$ cat src/rtl/vga_timing.sv
// vga_timing: VGA raster generator for the draw stage.
// Produces pixel coordinates for frame-buffer fetch, takes the colour back
// after PIXEL_LATENCY clocks and drives sync/blank/colour aligned to it.
// Optional build macro: VGA_TEST_PATTERN_EN (rgb_out shows 64-pixel colour
// bars taken from horReg[8:6] instead of rgb_in).
module vga_timing #(
    parameter int H_VISIBLE     = 640,
    parameter int H_FRONT       = 16,
    parameter int H_SYNC        = 96,
    parameter int H_BACK        = 48,
    parameter int V_VISIBLE     = 480,
    parameter int V_FRONT       = 10,
    parameter int V_SYNC        = 2,
    parameter int V_BACK        = 33,
    parameter int CLK_DIV       = 2,
    parameter int PIXEL_LATENCY = 2
) (
    input  logic        clock,
    input  logic        reset,
    input  logic [2:0]  rgb_in,
    output logic [10:0] horReg,
    output logic [9:0]  verReg,
    output logic        pixel_tick,
    output logic        frame_start,
    output logic        hsync,
    output logic        vsync,
    output logic        blank_n,
    output logic [2:0]  rgb_out
);

    localparam int H_TOTAL = H_VISIBLE + H_FRONT + H_SYNC + H_BACK;
    localparam int V_TOTAL = V_VISIBLE + V_FRONT + V_SYNC + V_BACK;
    localparam int DIV_W   = (CLK_DIV > 1) ? $clog2(CLK_DIV) : 1;

    localparam logic [DIV_W-1:0] DIV_LAST = DIV_W'(CLK_DIV - 1);
    localparam logic [10:0] H_LAST   = 11'(H_TOTAL - 1);
    localparam logic [10:0] H_VIS    = 11'(H_VISIBLE);
    localparam logic [10:0] HS_START = 11'(H_VISIBLE + H_FRONT);
    localparam logic [10:0] HS_END   = 11'(H_VISIBLE + H_FRONT + H_SYNC);
    localparam logic [9:0]  V_LAST   = 10'(V_TOTAL - 1);
    localparam logic [9:0]  V_VIS    = 10'(V_VISIBLE);
    localparam logic [9:0]  VS_START = 10'(V_VISIBLE + V_FRONT);
    localparam logic [9:0]  VS_END   = 10'(V_VISIBLE + V_FRONT + V_SYNC);

    // Delay-line word: bit0 hsync, bit1 vsync, bit2 active, [5:3] bar colour.
`ifdef VGA_TEST_PATTERN_EN
    localparam int DW = 6;
`else
    localparam int DW = 3;
`endif
    // Inactive word: both syncs high, not active, colour 0.
    localparam logic [DW-1:0] DLY_IDLE = DW'(3'b011);

    logic [DIV_W-1:0] div_q, div_d;
    logic [10:0]      hor_q, hor_d;
    logic [9:0]       ver_q, ver_d;
    logic             tick_q, tick_d;
    logic             fs_q, fs_d;
    logic             hs_q, hs_d;
    logic             vs_q, vs_d;
    logic             blank_q, blank_d;
    logic [2:0]       rgb_q, rgb_d;
    logic             tick_now;
    logic [DW-1:0]    raw_term;
    logic [DW-1:0]    tap;
    logic [2:0]       colour_src;
    logic [DW-1:0]    dly_q [PIXEL_LATENCY];
    logic [DW-1:0]    dly_d [PIXEL_LATENCY];

    // Clock divider and raster counters; both counters wrap on the same tick.
    always_comb begin
        div_d    = div_q;
        hor_d    = hor_q;
        ver_d    = ver_q;
        fs_d     = 1'b0;
        tick_now = (div_q == DIV_LAST);
        if (tick_now) begin
            div_d = '0;
        end else begin
            div_d = div_q + 1'b1;
        end
        if (tick_now) begin
            if (hor_q == H_LAST) begin
                hor_d = '0;
                if (ver_q == V_LAST) begin
                    ver_d = '0;
                    fs_d  = 1'b1;
                end else begin
                    ver_d = ver_q + 10'd1;
                end
            end else begin
                hor_d = hor_q + 11'd1;
            end
        end
        // Registered so that pixel_tick is high exactly while div_cnt is at its last value.
        tick_d = (div_d == DIV_LAST);
    end

    // Raw sync/active terms decoded from the current coordinates.
    always_comb begin
        raw_term    = '0;
        raw_term[0] = !((hor_q >= HS_START) && (hor_q < HS_END));
        raw_term[1] = !((ver_q >= VS_START) && (ver_q < VS_END));
        raw_term[2] = (hor_q < H_VIS) && (ver_q < V_VIS);
`ifdef VGA_TEST_PATTERN_EN
        raw_term[5:3] = hor_q[8:6];
`endif
    end

    // Per-clock shift register matching the draw stage's read latency.
    always_comb begin
        dly_d[0] = raw_term;
        for (int unsigned i = 1; i < PIXEL_LATENCY; i++) begin
            dly_d[i] = dly_q[i-1];
        end
        tap = dly_q[PIXEL_LATENCY-1];
    end

    // Output stage: delayed timing bits plus colour gated by the active bit.
    always_comb begin
`ifdef VGA_TEST_PATTERN_EN
        colour_src = tap[5:3];
`else
        colour_src = rgb_in;
`endif
        hs_d    = tap[0];
        vs_d    = tap[1];
        blank_d = tap[2];
        rgb_d   = tap[2] ? colour_src : '0;
    end

    // All state; reset loads the inactive values so no sync glitch follows release.
    always_ff @(posedge clock) begin
        if (reset) begin
            div_q   <= '0;
            hor_q   <= '0;
            ver_q   <= '0;
            tick_q  <= 1'b0;
            fs_q    <= 1'b0;
            hs_q    <= 1'b1;
            vs_q    <= 1'b1;
            blank_q <= 1'b0;
            rgb_q   <= '0;
            for (int unsigned i = 0; i < PIXEL_LATENCY; i++) begin
                dly_q[i] <= DLY_IDLE;
            end
        end else begin
            div_q   <= div_d;
            hor_q   <= hor_d;
            ver_q   <= ver_d;
            tick_q  <= tick_d;
            fs_q    <= fs_d;
            hs_q    <= hs_d;
            vs_q    <= vs_d;
            blank_q <= blank_d;
            rgb_q   <= rgb_d;
            for (int unsigned i = 0; i < PIXEL_LATENCY; i++) begin
                dly_q[i] <= dly_d[i];
            end
        end
    end

    assign horReg      = hor_q;
    assign verReg      = ver_q;
    assign pixel_tick  = tick_q;
    assign frame_start = fs_q;
    assign hsync       = hs_q;
    assign vsync       = vs_q;
    assign blank_n     = blank_q;
    assign rgb_out     = rgb_q;

endmodule

$ cat config.mk
export PLATFORM = ihp-sg13g2
export DESIGN_NAME = vga_timing
export DESIGN_NICKNAME = d
export VERILOG_FILES = /design/src/rtl/vga_timing.sv
export SDC_FILE = /design/constraint.sdc
export NUM_CORES = 1
export LEC_CHECK = 0
export ABC_AREA = 1
export ABC_CLOCK_PERIOD_IN_PS = 1900
export BUFFER_PORTS_ARGS = -buffer_cell sg13g2_buf_2
export CAP_MARGIN = 20
export CORE_MARGIN = 35
export CORE_UTILIZATION = 58
export DETAILED_ROUTE_END_ITERATION = 6
export HOLD_SLACK_MARGIN = 0.03
export PLACE_DENSITY = 0.95
export SETUP_SLACK_MARGIN = 0.2
export SLEW_MARGIN = 10
export SYNTH_ARGS = -nofsm -noshare
export SYNTH_HDL_FRONTEND = slang
export SYNTH_SLANG_ARGS = --single-unit
$ cat constraint.sdc
create_clock -name clock -period 1.9 [get_ports clock]
set_clock_uncertainty 0.1 [all_clocks]
set_input_delay 0 -clock clock [delete_from_list [all_inputs] [get_ports clock]]
set_output_delay 0 -clock clock [all_outputs]
set_load 0.03 [all_outputs]
* Word-level counts from Yosys, hierarchy flattened
Memory sizes are Yosys's and may differ from the RTL's.
Cells that the tools add are included.
** Storage, ports and cells
- Register bits :: 29
- Latch bits :: 0
- Memory bits (writable) :: 6
- Memory bits (read-only) :: 0
- Input port bits :: 5
- Output and inout bits :: 29
- Logic and storage cells :: 42
- Memories :: 1
** Operators by class
- $add $sub $neg :: 3
- Multipliers :: 0
- Div/mod/pow operators :: 0
- Order comparisons :: 6
- Eq/ne operators :: 2
- Shift-type cells :: 0
- Muxes and demuxes :: 8
- Bitwise operators :: 5
- Reductions and logical operators :: 9
** Memories
- dly_q :: words 2, width 3, rd ports 2, clocked after memory_dff 0, write ports 2, line 67 : logic [DW-1:0] dly_q [PIXEL_LATENCY];
** Operators by type and width (number)
- 11-bit by 10-bit < comparator with 1-bit output (second input constant) :: 2
- 10-bit by 9-bit < comparator with 1-bit output (second input constant) :: 2
- 11-bit by 1-bit adder with 11-bit output (second input constant) :: 1
- 11-bit by 10-bit == test with 1-bit output (second input constant) :: 1
- 11-bit by 10-bit >= comparator with 1-bit output (second input constant) :: 1
- 11-bit 2-to-1 mux :: 1
- 10-bit by 1-bit adder with 10-bit output (second input constant) :: 1
- 10-bit == test (second input constant) :: 1
- 10-bit by 9-bit >= comparator with 1-bit output (second input constant) :: 1
- 10-bit 2-to-1 mux :: 1
- 3-bit 2-to-1 mux :: 2
- 1-bit 2-to-1 mux :: 4
- 2-bit OR reduction :: 2
- 1-bit logical AND :: 3
- 1-bit inverter :: 3
- 3-bit OR reduction :: 1
- 1-bit logical NOT :: 2
- 1-bit OR :: 2
- 2-bit AND reduction :: 1
- 1-bit adder (second input constant) :: 1

* Logic depth before layout (Yosys ltp)
Gate-level depths: netlist of run 1.
- Word-level depth :: 4
- Mapped depth :: 9

* Worst setup path before layout of run 1
OpenSTA, ideal clock, no wires.
- Kind :: register -> register
- From :: register hor_q[0], in the netlist horReg[0]
- To :: register ver_q[8], in the netlist verReg[8]
- Arrival :: 973 ps
- Data required time :: 1681 ps
- Setup slack :: 708 ps
- Cell stages (with the launch flop) :: 9
- Clock period less this slack :: 1192 ps
- Path through :: dfrbpq_1 nand2_2 nor3_2 nand3_1 nor2_2 nand2_2 nor2_2 nor2_1 nor2_2
** On the way
- Longest elaborated chain between the ends :: 2
** RTL lines
- from (decl) :: line 55 : logic [10:0] hor_q, hor_d;
- from (signal assigned) :: line 149 : hor_q <= hor_d;
- 11-bit by 10-bit == test with 1-bit output :: line 83 : if (hor_q == H_LAST) begin
- 2-bit AND reduction (no source line)
- to (signal assigned) :: line 150 : ver_q <= ver_d;
- to (decl) :: line 56 : logic [9:0] ver_q, ver_d;
Every way passes these cells.
A chain may end at the register's enable or synchronous reset.

* Final worst setup path of run 1
- From :: register hor_q[0], in the netlist horReg[0]
- To :: register ver_q[2], in the netlist verReg[2]
Same word-level chain as after synthesis.

==> out/results.tsv, run 1 <==
stage	metric	value	unit
power_and_ir_drop	power.internal	1184	uW
placed_design	place_congestion	0.5072	
drt	metal3WireLength	2422	um
floorplanning	row_count	17	
power_and_ir_drop	switching_power	207.0	uW
clocking	cts_setup_buffers	0	
power_and_ir_drop	comb_power_share	0.034	
setup_path	timing.rr.start	horReg[0]$_SDFFE_PP0P_	
setup_path	r2r_setup_slack	0.65	ns
logic_synthesis	synth_cells	172	
clocking	cts_tree	built	
grt	globalRouteOverflowTotal	0	
logic_synthesis	syn-mean-instance-area	16.72	um2
finish	num-nets-final	262	
power_and_ir_drop	leakagePower	0.07467	uW
clocking	h-tree-depth	3	
timing	maxSlewViolCount	0	
timing	fanout_violations	0	
floorplanning	die_width	140.4	um
logic_synthesis	ys_ff_latch	35	
timing	hold_viol	0	
drt	drt_first_pass_iters	4	
clocking	clockRootBuffer	buf_4	
timing	fin_crit	1.247	ns
clocking	clock_path_buffers	2	
finish	drive_gt1_frac	0.2154	
power_and_ir_drop	seq_power_share	0.711	
job	max_cap_viol_count	0	
hold_path	holdPathStages	1	
drt	drc	0	
grt	grt_pass1_vias	1339	
timing	grt_setup_unrepaired	no	
logic_synthesis	synth_warnings	1	
logic_synthesis	yosysUniqueCellTypes	22	
drt	ant_nets	0	
clocking	cts_made_buffers	9	
clocking	insertion_delay	0.22	ns
clocking	clock_sinks	35	
finish	multi_input_area	0.001032	mm2
finish	diodes	0	
floorplanning	coreArea	0.004503	mm2
setup_path	crit_arrival	1.25	ns
finish	seq_area	0.001715	mm2
timing	setup_violations	0	
floorplanning	die_h	140.4	um
floorplanning	die_area	0.01972	mm2
drt	avgRoutedWirePerCell	21.73	um
run_status	status	finished, final reports clean	
drt	drt-initial-drc-count	75	
setup_path	crit_fanout	6	
setup_path	startpoint_type	register	
placed_design	io_buffers	33	
logic_synthesis	ys_seq_area_frac	0.5962	
floorplanning	start_util	0.6386	
drt	viasPerCell	5.019	
grt	grt_pass1_wl	8820	um
floorplanning	n_tap_cell	0	
drt	vias	1305	
power_and_ir_drop	p_sw_frac	0.1488	
grt	grt_max_degree	9	
drt	wl_metal4	48	um
timing	setup_tns	0	ns
setup_path	rr_worst_depth	7	
power_and_ir_drop	clock_power_share	0.254	
hold_path	hp-class	reg2reg	
setup_path	critPathRequiredTime	1.90	ns
drt	wirelength_metal2	3179	um
placed_design	dpl.hpwl	4390	um
hold_path	hold-path-endpoint	dly_q[0][5]$_SDFF_PP0_	
setup_path	worstSetupEndpointType	register	
timing	max_freq	801.9	MHz
grt	gr-usage-all-layers	0.04074	
power_and_ir_drop	vdd_ir_drop_max	2.603	mV
finish	fillers	167	
setup_path	worstReg2RegEnd	verReg[2]$_SDFFE_PP0P_	
setup_path	crit_type	reg2reg	
finish	syn_to_final_growth	28.39	%
finish	fin_util	0.8199	
drt	totalWireLength	5649	um
power_and_ir_drop	total_power	1391	uW
timing	tightest_slew	0.4237	ns
logic_synthesis	syn_area	0.002876	mm2
timing	fin_crit_sh	0.6563	
timing	slew_headroom	0.8310	
finish	layout_common_cells	dfrbpq_1, tiehi, nor2_1, buf_2, inv_1	
power_and_ir_drop	pwr_density_cell	376.7	mW/mm2
hold_path	hp-start	dly_q[0][2]$_SDFF_PP0_	
floorplanning	ioPinCount	34	
grt	antenna_found_initial	0	
clocking	path_clk_slew	0.04	ns
-- worst max-delay path by stage --
stage | startpoint | endpoint | slack, ns
3_5_place_dp | horReg[0]$_SDFFE_PP0P_ | verReg[3]$_SDFFE_PP0P_ | 0.65
5_1_grt | horReg[0]$_SDFFE_PP0P_ | verReg[3]$_SDFFE_PP0P_ | 0.52
4_1_cts | horReg[0]$_SDFFE_PP0P_ | verReg[3]$_SDFFE_PP0P_ | 0.64
2_1_floorplan | horReg[0]$_SDFFE_PP0P_ | verReg[8]$_SDFFE_PP0P_ | 0.71
6_report | horReg[0]$_SDFFE_PP0P_ | verReg[2]$_SDFFE_PP0P_ | 0.65
3_3_place_gp | horReg[0]$_SDFFE_PP0P_ | verReg[3]$_SDFFE_PP0P_ | 0.71
-- routing by layer --
| layer | GRT usage | vias up | part of all wire |
|---|---|---|---|
| Metal1 | - | 721 | - |
| Metal2 | 0.1075 | 575 | 0.56 |
| Metal3 | 0.06038 | 9 | 0.43 |
| Metal4 | 0 | 0 | 0.0085 |
| Metal5 | 0 | - | 0 |
-- cells in the mapped netlist --
cell / number / area share
inv_1: 18 / 0.034
nor3_1: 20 / 0.063
a21oi_1: 4 / 0.013
nand2b_2: 1 / 0.0050
and2_1: 3 / 0.0095
buf_2: 1 / 0.0032
o21ai_1: 1 / 0.0032
nand2b_1: 9 / 0.028
dfrbpq_1: 35 / 0.60
nor2_1: 33 / 0.083
nand4_1: 5 / 0.019
nand2_2: 5 / 0.019
nand2_1: 13 / 0.033
nor3_2: 3 / 0.017
nand3_1: 5 / 0.016
nor2b_1: 4 / 0.013
buf_1: 2 / 0.0050
xnor2_1: 2 / 0.010
nor2_2: 3 / 0.011
nor2b_2: 2 / 0.0088
tiehi: 1 / 0.0025
nor4_1: 2 / 0.0076
-- logic make-up after synthesis --
kind of cell / count (synthesis) / share of synthesized area
flops: 35 / 0.5962
xor+xnor: 2 / 0.01009
simple gates: 108 / 0.3331
compound gates: 5 / 0.01577
other cells: 1 / 0.002524
buf+inv: 21 / 0.04227
-- final cells by class --
class,count,area share
Clock inverter,5,0.007371
Inverter,18,0.02654
Multi-Input combinational cell,115,0.2796
Tie cell,35,0.06880
Timing Repair Buffer,43,0.1179
Clock buffer,9,0.03538
Sequential cell,35,0.4644
-- per-stage QoR --
step           hold slack, ns  setup slack, ns  cells  cell area, um2
6_report               0.1608           0.6530    260            3692
4_1_cts                0.1599           0.6414    260            3692
3_3_place_gp          0.05602           0.7082    239            3420
2_1_floorplan       -0.008719           0.7077    206            3123
3_5_place_dp          0.05864           0.6538    239            3420
5_1_grt                0.1707           0.5156    260            3692
-- critical path, stage by stage (launching register included) --
cell and delay (ns):
dfrbpq_1 0.21, nand2_2 0.08, nor3_2 0.09, nand3_1 0.20
nor2_2 0.20, nand2b_1 0.12, nand2_1 0.08, nor3_1 0.04
-- registers in the layout, indices dropped and copies added (netlist names) --
register,flops
dly_q,6
verReg,10
vsync,1
blank_n,1
horReg,11
rgb_out,3
frame_start,1
pixel_tick,1
hsync,1
-- repair_timing --
item	CTS	global route
resized for setup	0	0
hold buffers	7	0
endpoints found under the hold margin	15	0
endpoints found under the setup margin	0	0
-- power groups by stage --
| stage | clock network [uW] | logic, uW | registers (uW) |
|---|---|---|---|
| detailed placement | 0 | 38.7 | 1000 |
| global placement | 0 | 38.1 | 1000 |
| finish | 354 | 47.8 | 989 |
| floorplan | 0 | 19.8 | 1010 |
| CTS | 360 | 46.0 | 989 |
| global route | 388 | 53.4 | 989 |
Note: power is estimated with default switching activity, not from simulation.
==> run 2: changes to the inputs <==
- ABC_CLOCK_PERIOD_IN_PS: 1900 -> 1100
- CORE_UTILIZATION: 58 -> 49
- PLACE_DENSITY: 0.95 -> 0.89
- clock period: 1.9 -> 1.1 ns (I/O delays scaled with it)
==> out/results.tsv, run 2 (synthesized netlist as in run 1, its figures left out) <==
stage	metric	value	unit	change
floorplanning	row_count	19		was 17
placed_design	place_ws	-0.1442	ns	was 0.6538 ns
timing	holdWs	0.04284	ns	was 0.1608 ns
grt	gr-usage-all-layers	0.04184		was 0.04074
clocking	cts_tree	built		unchanged
timing	maxSlewViolCount	0		unchanged
placed_design	place_inst	266		was 239
drt	wl_metal4	602	um	was 48 um
timing	fin_crit_sh	1.146		was 0.6563
grt	grt_pass1_wl	9921	um	was 8820 um
timing	fin_ws	-0.1603	ns	was 0.6530 ns
finish	layout_common_cells	buf_2, buf_1, tiehi		was dfrbpq_1, tiehi, nor2_1, buf_2, inv_1
floorplanning	coreArea	0.005481	mm2	was 0.004503 mm2
run_status	status	complete, but fails checks		was finished, final reports clean
power_and_ir_drop	p_sw_frac	0.1609		was 0.1488
setup_path	crit_chain	nand2_2, nor3_2, nand3_1, buf_4, nor2_2, buf_2, nand4_1, o21ai_1		was nand2_2, nor3_2, nand3_1, nor2_2, nand2b_1, nand2_1, nor3_1
finish	seq_area	0.001744	mm2	was 0.001715 mm2
drt	vias	1704		was 1,305
timing	grt_setup_unrepaired	yes		was no
run_status	violations	negative setup slack		
grt	grt_max_degree	9		unchanged
finish	largest_reg_flops	11		unchanged
hold_path	hp-class	in2reg		was reg2reg
grt	grt_pass1_vias	1491		was 1,339
finish	fin_util	0.7885		was 0.8199
timing	slew_headroom	0.9175		was 0.8310
timing	max_freq	793.4	MHz	was 801.9 MHz
finish	final_common_cell	buf_2		
finish	fillers	201		was 167
setup_path	startpoint_type	register		unchanged
finish	syn_to_final_growth	50.28	%	was 28.39%
clocking	clockRootBuffer	buf_4		unchanged
grt	antenna_found_initial	0		unchanged
power_and_ir_drop	clock_power_share	0.263		was 0.254
floorplanning	die_width	146.6	um	was 140.4 um
clocking	h-tree-depth	3		unchanged
floorplanning	die_h	146.6	um	was 140.4 um
placed_design	place_area	0.003667	mm2	was 0.003420 mm2
clocking	insertion_delay	0.22	ns	about the same
timing	fin_crit	1.260	ns	was 1.247 ns
drt	totalWireLength	7946	um	was 5649 um
timing	fanout_violations	0		unchanged
floorplanning	ioPinCount	34		unchanged
setup_path	path_delay_family	simple AND/OR/NAND/NOR gates		unchanged
clocking	clock_sinks	35		unchanged
power_and_ir_drop	pwr_density_cell	571.1	mW/mm2	was 376.7 mW/mm2
drt	drt-initial-drc-count	151		was 75
floorplanning	die_area	0.02149	mm2	was 0.01972 mm2
setup_path	crit_fanout	3		was 6
setup_path	cp_slowest_cell	dfrbpq_2		was dfrbpq_1
power_and_ir_drop	comb_power_share	0.043		was 0.034
power_and_ir_drop	power.internal	2071	uW	was 1184 uW
finish	multi_input_area	0.001210	mm2	was 0.001032 mm2
placed_design	place_congestion	0.5093		was 0.5072
drt	ant_nets	0		unchanged
finish	diodes	0		unchanged
setup_path	path_buf_inv	2		was 0
timing	tightest_slew	0.2070	ns	was 0.4237 ns
drt	drc	0		unchanged
clocking	cts_made_buffers	9		unchanged
power_and_ir_drop	switching_power	397.0	uW	was 207.0 uW
clocking	clock_path_buffers	2		unchanged
setup_path	critPathRequiredTime	1.09	ns	was 1.90 ns
job	max_cap_viol_count	0		unchanged
floorplanning	start_util	0.5247		was 0.6386
drt	metal3WireLength	3096	um	was 2422 um
placed_design	io_buffers	33		unchanged
timing	hold_viol	0		unchanged
setup_path	crit_type	reg2reg		unchanged
finish	finalInstanceArea	0.004322	mm2	was 0.003692 mm2
power_and_ir_drop	leakagePower	0.1082	uW	was 0.07467 uW
floorplanning	n_tap_cell	0		unchanged
timing	setup_violations	17		was 0
drt	drt_first_pass_iters	4		unchanged
finish	num-nets-final	309		was 262
power_and_ir_drop	vdd_ir_drop_max	3.104	mV	was 2.603 mV
clocking	path_clk_slew	0.04	ns	about the same
drt	viasPerCell	5.532		was 5.019
power_and_ir_drop	seq_power_share	0.693		was 0.711
setup_path	worstSetupEndpointType	register		unchanged
grt	globalRouteOverflowTotal	0		unchanged
setup_path	crit_arrival	1.25	ns	about the same
finish	drive_gt1_frac	0.3864		was 0.2154
placed_design	dpl.hpwl	4756	um	was 4390 um
drt	avgRoutedWirePerCell	25.80	um	was 21.73 um
drt	wirelength_metal2	4247	um	was 3179 um
finish	finalNonFillerCells	308		was 260
setup_path	cpPeakStageDelay	0.20	ns	was 0.21 ns
run 2: changes by cell type in the layout (fill, tap and decap cells not counted), sizes merged:
| cell | delta |
|---|---|
| buf | +45 |
| dlygate4sd3 | +3 |
run 2: repair_timing:
action                     CTS  global route
setup buffers               11             6
hold buffers                 3             7
pin swaps                    5             7
gates resized for setup     14            27
setup endpoints to repair   21            23
hold endpoints to repair    13             5
run 2: area by class of cell:
type,instances,area share
flip-flops and latches,35,0.4034
repair buffers,90,0.1948
clock buffers,10,0.03191
inverters,18,0.02477
clock inverters,5,0.006297
multi-input cells,115,0.2800
tie cells,35,0.05877
run 2: through the flow:
stage / total power, uW / TNS, ns
after floorplan: 1776 / -0.05899
after global placement: 1801 / -0.05740
after detailed placement: 1803 / -1.270
after CTS: 2437 / -0.5614
after global routing: 2532 / -2.673
final: 2468 / -1.578
run 2: routing by layer:
metal | part of all wire | vias up | track usage
Metal2 | 0.53 | 805 | 0.1119
Metal5 | 0 | - | 0
Metal4 | 0.076 | 0 | 0.0002042
Metal3 | 0.39 | 83 | 0.06062
Metal1 | - | 816 | -
run 2: power by group through the flow:
stage	clock, uW	combinational (uW)	sequential (uW)
floorplan	0	34.7	1740
CTS	645	82.3	1710
global placement	0	72.8	1730
detailed placement	0	73.8	1730
global route	705	117	1710
finish	650	107	1710
run 2: worst paths after layout:
path / startpoint / to / slack, ns / cells after the start
setup reg to reg: horReg[0]$_SDFFE_PP0P_ / verReg[1]$_SDFFE_PP0P_ / -0.16 / 8
setup / recovery: horReg[0]$_SDFFE_PP0P_ / verReg[1]$_SDFFE_PP0P_ / -0.16 / 8
hold / removal: reset / blank_n$_SDFF_PP0_ / 0.04 / 3
hold reg to reg: dly_q[0][3]$_SDFF_PP1_ / hsync$_SDFF_PP1_ / 0.19 / 1
run 2: worst min-delay path: stages:
cell     delay, ns
buf_2         0.08
buf_1         0.12
nor2b_1       0.10
